**src/rtl/mips_ctrl_pkg.sv**
```systemverilog
// mips_ctrl_pkg: state, opcode, ALU and mux-select encodings for the multicycle MIPS control FSM.
package mips_ctrl_pkg;
  typedef enum logic [3:0] {
    FETCH    = 4'd0,
    DECODE   = 4'd1,
    MEM_ADDR = 4'd2,
    MEM_RD   = 4'd3,
    MEM_WB   = 4'd4,
    MEM_WR   = 4'd5,
    EXEC_R   = 4'd6,
    R_WB     = 4'd7,
    BRANCH   = 4'd8,
    JUMP     = 4'd9,
    EXEC_I   = 4'd10,
    I_WB     = 4'd11,
    ILLEGAL  = 4'd12
  } state_t;
  localparam logic [5:0] OP_RTYPE = 6'h00;
  localparam logic [5:0] OP_J     = 6'h02;
  localparam logic [5:0] OP_BEQ   = 6'h04;
  localparam logic [5:0] OP_BNE   = 6'h05;
  localparam logic [5:0] OP_ADDI  = 6'h08;
  localparam logic [5:0] OP_ANDI  = 6'h0C;
  localparam logic [5:0] OP_ORI   = 6'h0D;
  localparam logic [5:0] OP_LW    = 6'h23;
  localparam logic [5:0] OP_SW    = 6'h2B;
  localparam logic [2:0] ALU_ADD   = 3'b000;
  localparam logic [2:0] ALU_SUB   = 3'b001;
  localparam logic [2:0] ALU_OR    = 3'b010;
  localparam logic [2:0] ALU_AND   = 3'b011;
  localparam logic [2:0] ALU_RTYPE = 3'b111;
  localparam logic [1:0] SRCB_RT    = 2'b00;
  localparam logic [1:0] SRCB_FOUR  = 2'b01;
  localparam logic [1:0] SRCB_IMM   = 2'b10;
  localparam logic [1:0] SRCB_SHIFT = 2'b11;
  localparam logic [1:0] PCS_ALU    = 2'b00;
  localparam logic [1:0] PCS_ALUOUT = 2'b01;
  localparam logic [1:0] PCS_JUMP   = 2'b10;
endpackage

```
**src/rtl/ctrl_output_decode.sv**
```systemverilog
// ctrl_output_decode: combinational Moore output decode of state/opcode/zero/mem_ready.
// ILLEGAL_OP_TRAP_EN makes ILLEGAL a sticky trap that raises illegal_op.
module ctrl_output_decode
  import mips_ctrl_pkg::*;
(
  input  logic       reset,
  input  logic [3:0] state,
  input  logic [5:0] opcode,
  input  logic       zero,
  input  logic       mem_ready,
  output logic       pc_write,
  output logic       iord,
  output logic       mem_read,
  output logic       mem_write,
  output logic       ir_write,
  output logic       reg_write,
  output logic       reg_dst,
  output logic       mem_to_reg,
  output logic       alu_src_a,
  output logic [1:0] alu_src_b,
  output logic [2:0] alu_op,
  output logic [1:0] pc_source,
`ifdef ILLEGAL_OP_TRAP_EN
  output logic       illegal_op,
`endif
  output logic       instr_retired
);
  always_comb begin
    pc_write      = 1'b0;
    iord          = 1'b0;
    mem_read      = 1'b0;
    mem_write     = 1'b0;
    ir_write      = 1'b0;
    reg_write     = 1'b0;
    reg_dst       = 1'b0;
    mem_to_reg    = 1'b0;
    alu_src_a     = 1'b0;
    alu_src_b     = SRCB_RT;
    alu_op        = ALU_ADD;
    pc_source     = PCS_ALU;
    instr_retired = 1'b0;
`ifdef ILLEGAL_OP_TRAP_EN
    illegal_op    = 1'b0;
`endif
    // reset masks every output so a half-finished instruction never writes
    if (!reset) begin
      case (state)
        FETCH: begin
          mem_read  = 1'b1;
          alu_src_b = SRCB_FOUR;
          ir_write  = mem_ready;
          pc_write  = mem_ready;
        end
        DECODE: alu_src_b = SRCB_SHIFT;
        EXEC_R: begin
          alu_src_a = 1'b1;
          alu_op    = ALU_RTYPE;
        end
        R_WB: begin
          reg_write     = 1'b1;
          reg_dst       = 1'b1;
          instr_retired = 1'b1;
        end
        EXEC_I: begin
          alu_src_a = 1'b1;
          alu_src_b = SRCB_IMM;
          alu_op    = opcode == OP_ANDI ? ALU_AND : opcode == OP_ORI ? ALU_OR : ALU_ADD;
        end
        I_WB: begin
          reg_write     = 1'b1;
          instr_retired = 1'b1;
        end
        MEM_ADDR: begin
          alu_src_a = 1'b1;
          alu_src_b = SRCB_IMM;
        end
        MEM_RD: begin
          mem_read = 1'b1;
          iord     = 1'b1;
        end
        MEM_WB: begin
          reg_write     = 1'b1;
          mem_to_reg    = 1'b1;
          instr_retired = 1'b1;
        end
        MEM_WR: begin
          mem_write     = 1'b1;
          iord          = 1'b1;
          instr_retired = mem_ready;
        end
        BRANCH: begin
          alu_src_a     = 1'b1;
          alu_op        = ALU_SUB;
          pc_source     = PCS_ALUOUT;
          pc_write      = opcode == OP_BNE ? ~zero : zero;
          instr_retired = 1'b1;
        end
        JUMP: begin
          pc_source     = PCS_JUMP;
          pc_write      = 1'b1;
          instr_retired = 1'b1;
        end
`ifdef ILLEGAL_OP_TRAP_EN
        ILLEGAL: illegal_op = 1'b1;
`else
        ILLEGAL: instr_retired = 1'b1;
`endif
        default: ;
      endcase
    end
  end
endmodule

```
**src/rtl/multicycle_control_fsm.sv**
```systemverilog
// multicycle_control_fsm: multicycle MIPS control sequencer (state register + next-state logic).
// ILLEGAL_OP_TRAP_EN makes unknown opcodes trap until reset and adds the illegal_op port.
module multicycle_control_fsm
  import mips_ctrl_pkg::*;
(
  input  logic       clk,
  input  logic       reset,
  input  logic [5:0] opcode,
  input  logic [5:0] funct,
  input  logic       zero,
  input  logic       mem_ready,
  output logic       pc_write,
  output logic       iord,
  output logic       mem_read,
  output logic       mem_write,
  output logic       ir_write,
  output logic       reg_write,
  output logic       reg_dst,
  output logic       mem_to_reg,
  output logic       alu_src_a,
  output logic [1:0] alu_src_b,
  output logic [2:0] alu_op,
  output logic [1:0] pc_source,
`ifdef ILLEGAL_OP_TRAP_EN
  output logic       illegal_op,
`endif
  output logic       instr_retired,
  output logic [3:0] state_o
);
  state_t state, next_state;
  // funct is decoded by ALUControl, not here
  logic funct_unused;
  assign funct_unused = ^funct;
  assign state_o = state;
  always_ff @(posedge clk)
    if (reset) state <= FETCH;
    else state <= next_state;
  always_comb begin
    next_state = FETCH;
    case (state)
      FETCH:    next_state = mem_ready ? DECODE : FETCH;
      DECODE:
        case (opcode)
          OP_RTYPE:               next_state = EXEC_R;
          OP_ADDI, OP_ANDI, OP_ORI: next_state = EXEC_I;
          OP_LW, OP_SW:           next_state = MEM_ADDR;
          OP_BEQ, OP_BNE:         next_state = BRANCH;
          OP_J:                   next_state = JUMP;
          default:                next_state = ILLEGAL;
        endcase
      EXEC_R:   next_state = R_WB;
      EXEC_I:   next_state = I_WB;
      MEM_ADDR: next_state = opcode == OP_LW ? MEM_RD : MEM_WR;
      MEM_RD:   next_state = mem_ready ? MEM_WB : MEM_RD;
      MEM_WR:   next_state = mem_ready ? FETCH : MEM_WR;
`ifdef ILLEGAL_OP_TRAP_EN
      ILLEGAL:  next_state = ILLEGAL;
`endif
      default:  next_state = FETCH;
    endcase
  end
  ctrl_output_decode u_dec (
    .reset         (reset),
    .state         (state),
    .opcode        (opcode),
    .zero          (zero),
    .mem_ready     (mem_ready),
    .pc_write      (pc_write),
    .iord          (iord),
    .mem_read      (mem_read),
    .mem_write     (mem_write),
    .ir_write      (ir_write),
    .reg_write     (reg_write),
    .reg_dst       (reg_dst),
    .mem_to_reg    (mem_to_reg),
    .alu_src_a     (alu_src_a),
    .alu_src_b     (alu_src_b),
    .alu_op        (alu_op),
    .pc_source     (pc_source),
`ifdef ILLEGAL_OP_TRAP_EN
    .illegal_op    (illegal_op),
`endif
    .instr_retired (instr_retired)
  );
endmodule

```
**config.mk**
```make
export PLATFORM = ihp-sg13g2
export DESIGN_NAME = multicycle_control_fsm
export DESIGN_NICKNAME = d
export VERILOG_FILES = /design/src/rtl/mips_ctrl_pkg.sv /design/src/rtl/ctrl_output_decode.sv /design/src/rtl/multicycle_control_fsm.sv
export SDC_FILE = /design/constraint.sdc
export NUM_CORES = 1
export LEC_CHECK = 0
export CELL_PAD_IN_SITES_DETAIL_PLACEMENT = 1
export CELL_PAD_IN_SITES_GLOBAL_PLACEMENT = 2
export CORE_AREA = 35 35 98 101
export CTS_CLUSTER_SIZE = 7
export DETAILED_ROUTE_END_ITERATION = 16
export DIE_AREA = 0 0 133 136
export DONT_BUFFER_PORTS = 1
export PLACE_DENSITY = 0.69
export SYNTH_ARGS = -nofsm -noshare
export SYNTH_HDL_FRONTEND = slang
export SYNTH_SLANG_ARGS = --single-unit
```
**constraint.sdc**
```tcl
create_clock -name clk -period 1.9 [get_ports clk]
set_clock_uncertainty 0.1 [all_clocks]
set_input_delay 0.19 -clock clk [delete_from_list [all_inputs] [get_ports clk]]
set_output_delay 0.19 -clock clk [all_outputs]
set_load 0.02 [all_outputs]
```
* Word-level counts from Yosys, hierarchy flattened
Cells that the tools add are included.
** Word-level totals
- Flip-flop bits (word level) :: 4
- Output and inout bits :: 21
- Input bits :: 16
** Cells by class
- Equal/unequal tests :: 20
- Reductions and logical operators :: 11
- Bitwise logic cells :: 1
- Multiplexer cells :: 35
** Operators by type and width (count)
- one-hot mux 4 bit (7 select lines) :: 1
- equality test 4 bit (second input constant) :: 5
- two-way mux 1 bit :: 20
- one-hot mux 4 bit (5 select lines) :: 1
- equality test 6 x 4 -> 1 bit (second input constant) :: 3
- equality test 4 x 3 -> 1 bit (second input constant) :: 4
- two-way mux 3 bit :: 5
- equality test 6 x 3 -> 1 bit (second input constant) :: 2
- equality test 6 bit (second input constant) :: 2
- OR reduction 2 bit :: 5
- one-hot mux 3 bit (3 select lines) :: 1
- equality test 4 x 2 -> 1 bit (second input constant) :: 2
- equality test 6 x 2 -> 1 bit (second input constant) :: 1
- zero test 6 bit :: 1
- two-way mux 2 bit :: 3
- one-hot mux 2 bit (3 select lines) :: 1
- OR reduction 3 bit :: 2
- OR reduction 6 bit :: 1
- equality test 4 x 1 -> 1 bit (second input constant) :: 1
- zero test 4 bit :: 1
- one-hot mux 2 bit (2 select lines) :: 1
- OR reduction 4 bit :: 1
- one-hot mux 1 bit (3 select lines) :: 1
- one-hot mux 1 bit (2 select lines) :: 1
- inverter 1 bit :: 1

* Depth between registers and ports, before layout
- Depth in word-level cells :: 5
- Gate-level depth with buffers :: 6

* By module
Synthesis repeated with hierarchy kept, for this count alone.
** Unflattened totals
- Cell total of the unflattened synthesis :: 124
- Area, all modules :: 1482.4 µm²
** By module, submodules not included
- multicycle_control_fsm :: times used 1, sequential area each 196.0 µm², cells an instance 66, area an instance 858.2 µm²
- ctrl_output_decode :: times used 1, sequential area each 0.0 µm², cells an instance 58, area an instance 624.2 µm²

* Worst setup path after synthesis
No wires, ideal clock.
- Path kind :: reg-to-output
- Start point :: register state[2] (netlist: state_o[2])
- End point :: output pc_write
- Arrival time :: 1120 ps
- Stages on the path, launching flop included :: 7
- Setup slack :: 490 ps
- Cell sequence :: dfrbpq_1 buf_8 inv_2 nand2_1 nor4_1 inv_1 o21ai_1
** Between the ends
- Longest elaborated chain between the ends :: 3
- Elaborated cells between the ends (all ways) :: 5
- Those cells by class :: 2 x eq/ne; 2 x mux; 1 x reduce/logical
** RTL lines
- from (decl) :: RTL line multicycle_control_fsm.sv:30 : state_t state, next_state;
- from (signal assigned) :: RTL line multicycle_control_fsm.sv:37 : else state <= next_state;
- equality test 4 bit / zero test 4 bit (equally long branches) :: RTL line ctrl_output_decode.sv:47 : case (state)
- one-hot mux 1 bit (3 select lines) (*) :: RTL line ctrl_output_decode.sv:47
- two-way mux 1 bit (*) :: RTL line ctrl_output_decode.sv:46 : if (!reset) begin
- to (decl) :: RTL line multicycle_control_fsm.sv:12 : output logic pc_write,
Mark *: on every way between the ends. The rest lies on a longest branch, timed or not.

* Worst setup path after layout
- Start point :: register state[1] (netlist: state_o[1])
- End point :: output pc_write
Same word-level chain as after synthesis.

==> metrics.md <==
| Metric | Value |
|---|---|
| Area grow syn2layout | `9.39%` |
| Initial antenna violation count | `0` |
| # rows | `16` |
| Seq pwr share | `36.0%` |
| Post-Synthesis Cells | `102` |
| CP arrival | `1.18 ns` |
| Crit path largest cell delay | `0.30 ns` |
| Status | `completed` |
| Largest register FFs | `4` |
| Core footprint | `3800 um2` |
| Worst path slowest cell | `dfrbpq_1` |
| Switching part of the total | `44.4%` |
| Count of state elements after synthesis | `4` |
| Maxcap violations | `0` |
| Largest family of logic cells by synthesized area | `simple AND/OR/NAND/NOR gates` |
| Total track usage | `2.82%` |
| WL per Instance | `32.0 um` |
| Setup_tns | `0 ns` |
| Post-synthesis cell type count | `31` |
| Clk sinks | `4` |
| Die ar. | `18,100 um2` |
| Most frequent cells in the layout | `buf_1 (16), nand2_1 (10), nor3_1 (10), o21ai_1 (10), a21oi_1 (9)` |
| Die H | `136 um` |
| VDD IR-drop max | `0.942 mV` |
| Max-fanout violation count | `0` |
| Width of the die | `133 um` |
| RSZ-0062 raised after global routing | `false` |
| Sequential area share after synthesis | `16.9%` |
| CP endpoint kind | `primary output` |
| Initial Util | `30.5%` |
| Xor-xnor portion of the synthesized cell area | `2.50%` |
| Pin count of the biggest net entering global routing | `17` |
| Total number of vias | `755` |
| Post-CTS Setup Bufs | `0` |
| Final-report hold violation count | `0` |
| Clock Path Buffers | `2` |
| Final setup fails | `0` |
| Simple-gate share of the synthesized area | `50.7%` |
| Root Buffer | `buf_2` |
| CTS resizes | `0` |
| Clock Power Share | `11.5%` |
| First DRT Iteration DRCs | `47` |
| GRT overflow | `0` |
| Most common cell after layout, fill and taps aside | `buf_1` |
| Switching pwr | `0.192 mW` |
| Ys flop type | `dfrbpq_1` |
| Post-Route Utilization | `33.3%` |
| Clock slew at reported path FFs | `0.03 ns` |
| Port Buf Inserts | `0` |
| Final period util | `77.6%` |
| Skew-Pair Late Insertion Delay | `0.13 ns` |
| Kind of start point of the critical path | `flip-flop` |
| Worst Setup Path Type | `flip-flop to primary output` |
| CTS tree | `built` |
| Boundary pin count | `37` |
| Critical Path Fanout Max | `8` |
| Fraction of layout cells with a size suffix above 1 | `9.24%` |
| First-pass GRT wire length | `5.67 mm` |
| Post-CTS Hold Fix Bufs | `0` |
| Worst EP required | `1.61 ns` |
| Internal power | `0.240 mW` |
| Post-DR vias/cell | `6.34` |
| PD cells | `341 nW/um2` |
| LEAKAGE | `147 nW` |
| Final ANT Viol Nets | `0` |
| Fill count | `319` |
| Fmax | `0.679 GHz` |
| # DRC | `0` |
| Hpwl dp | `3.30 mm` |
| Period minus WS final | `1.47 ns` |
| Hold Path Class | `input port to flip-flop` |
| Synth warn | `1` |
| CTS buffer count | `3` |
| Synth Cell Area | `1160 um2` |
| Multiplexer area fraction after synthesis | `0%` |
| Slew headroom | `79.5%` |
| Crit path cell chain | `buf_2 > nor4_1 > inv_1 > o21ai_1 > buf_2` |
| Multi-input logic area | `853 um2` |
| Worst Tran Pin Value | `0.514 ns` |
| Detailed-router iteration count before antenna repair | `4` |
| Vias in the first global route | `848` |
| Post-synthesis compound-gate area fraction | `20.3%` |
| Storage cell area | `196 um2` |
| Most frequent CP cell | `buf_2` |
| Well Taps | `0` |
| Max-slew violations | `0` |
| Routed WL | `3.81 mm` |
| Mean area per synthesized cell | `11.4 um2` |
| Final #Nets | `137` |
| Placer Congestion | `0.508` |
| Ant diodes | `0` |
| Comb pwr share | `52.5%` |
| H-tree level count | `1` |
worst paths after layout:
path                         startpoint                     to  slack, ns  cells past startpoint
setup / recovery  state_o[1]$_SDFF_PP0_               pc_write       0.43                      5
hold reg to reg   state_o[0]$_SDFF_PP0_  state_o[0]$_SDFF_PP0_       0.35                      3
hold / removal                opcode[4]  state_o[1]$_SDFF_PP0_       0.13                      3
setup reg to reg  state_o[1]$_SDFF_PP0_  state_o[2]$_SDFF_PP0_       0.61                      6
final cells by class:
class | count | area share [%]
clock buffers | 3 | 2.15
inverters | 5 | 2.29
multi-input cells | 85 | 67.2
flip-flops and latches | 4 | 15.5
tie cells | 4 | 2.29
repair buffers | 18 | 10.6
Yosys cell counts (2+ instances only):
master | instances | area, um2
a22oi_1 | 2 | 21.7
xor2_1 | 2 | 29.0
or2_1 | 3 | 27.2
o21ai_1 | 10 | 90.7
inv_1 | 4 | 21.8
a21oi_1 | 9 | 81.6
nand2_1 | 10 | 72.6
nor2_1 | 8 | 58.1
nand3_1 | 3 | 27.2
dfrbpq_1 | 4 | 196
nor4_1 | 7 | 76.2
buf_1 | 2 | 14.5
nor3_1 | 10 | 90.7
nand2b_2 | 3 | 43.5
and2_1 | 2 | 18.1
or4_1 | 4 | 58.1
nand3b_1 | 2 | 25.4
buf_2 | 4 | 36.3
through the flow:
step | cell area, um2 | setup WS, ns | power, mW | std cells | hold WS (ns)
floorplan | 1180 | 0.490 | 0.329 | 105 | 0.241
global placement | 1240 | 0.600 | 0.385 | 116 | 0.275
detailed placement | 1240 | 0.542 | 0.389 | 116 | 0.282
CTS | 1270 | 0.387 | 0.441 | 119 | 0.141
global route | 1270 | 0.289 | 0.469 | 119 | 0.140
finish | 1270 | 0.426 | 0.432 | 119 | 0.135
layer usage:
metal / wire length, um / track usage [%] / up-vias
Metal2: 1940 / 6.52 / 352
Metal3: 1870 / 4.92 / 0
Metal1: - / - / 403
Metal5: 0 / 0 / -
Metal4: 0 / 0 / 0
kinds of logic (layout without fill, tap and decap cells):
logic type / Yosys count / after routing
XOR/XNOR: 2 / 2
AO/OA/AOI/OAI: 24 / 24
flip-flops: 4 / 4
other: 1 / 4
buffers and inverters: 12 / 26
AND/OR/NAND/NOR: 59 / 59
power groups by stage:
stage / registers, mW / clock network [mW] / logic [mW]
after floorplan: 0.154 / 0 / 0.174
after global placement: 0.158 / 0 / 0.227
after detailed placement: 0.158 / 0 / 0.231
after CTS: 0.157 / 0.0515 / 0.232
after global routing: 0.159 / 0.0549 / 0.255
final: 0.156 / 0.0496 / 0.227
critical path: cells and delay by family (launching register included):
kind,cells,cell delay (ns)
buffers and inverters,3,0.38
DFF,1,0.30
and+or+nand+nor,1,0.27
AOI/OAI and AO/OA,1,0.10
Power figures use the tool's default switching activity.
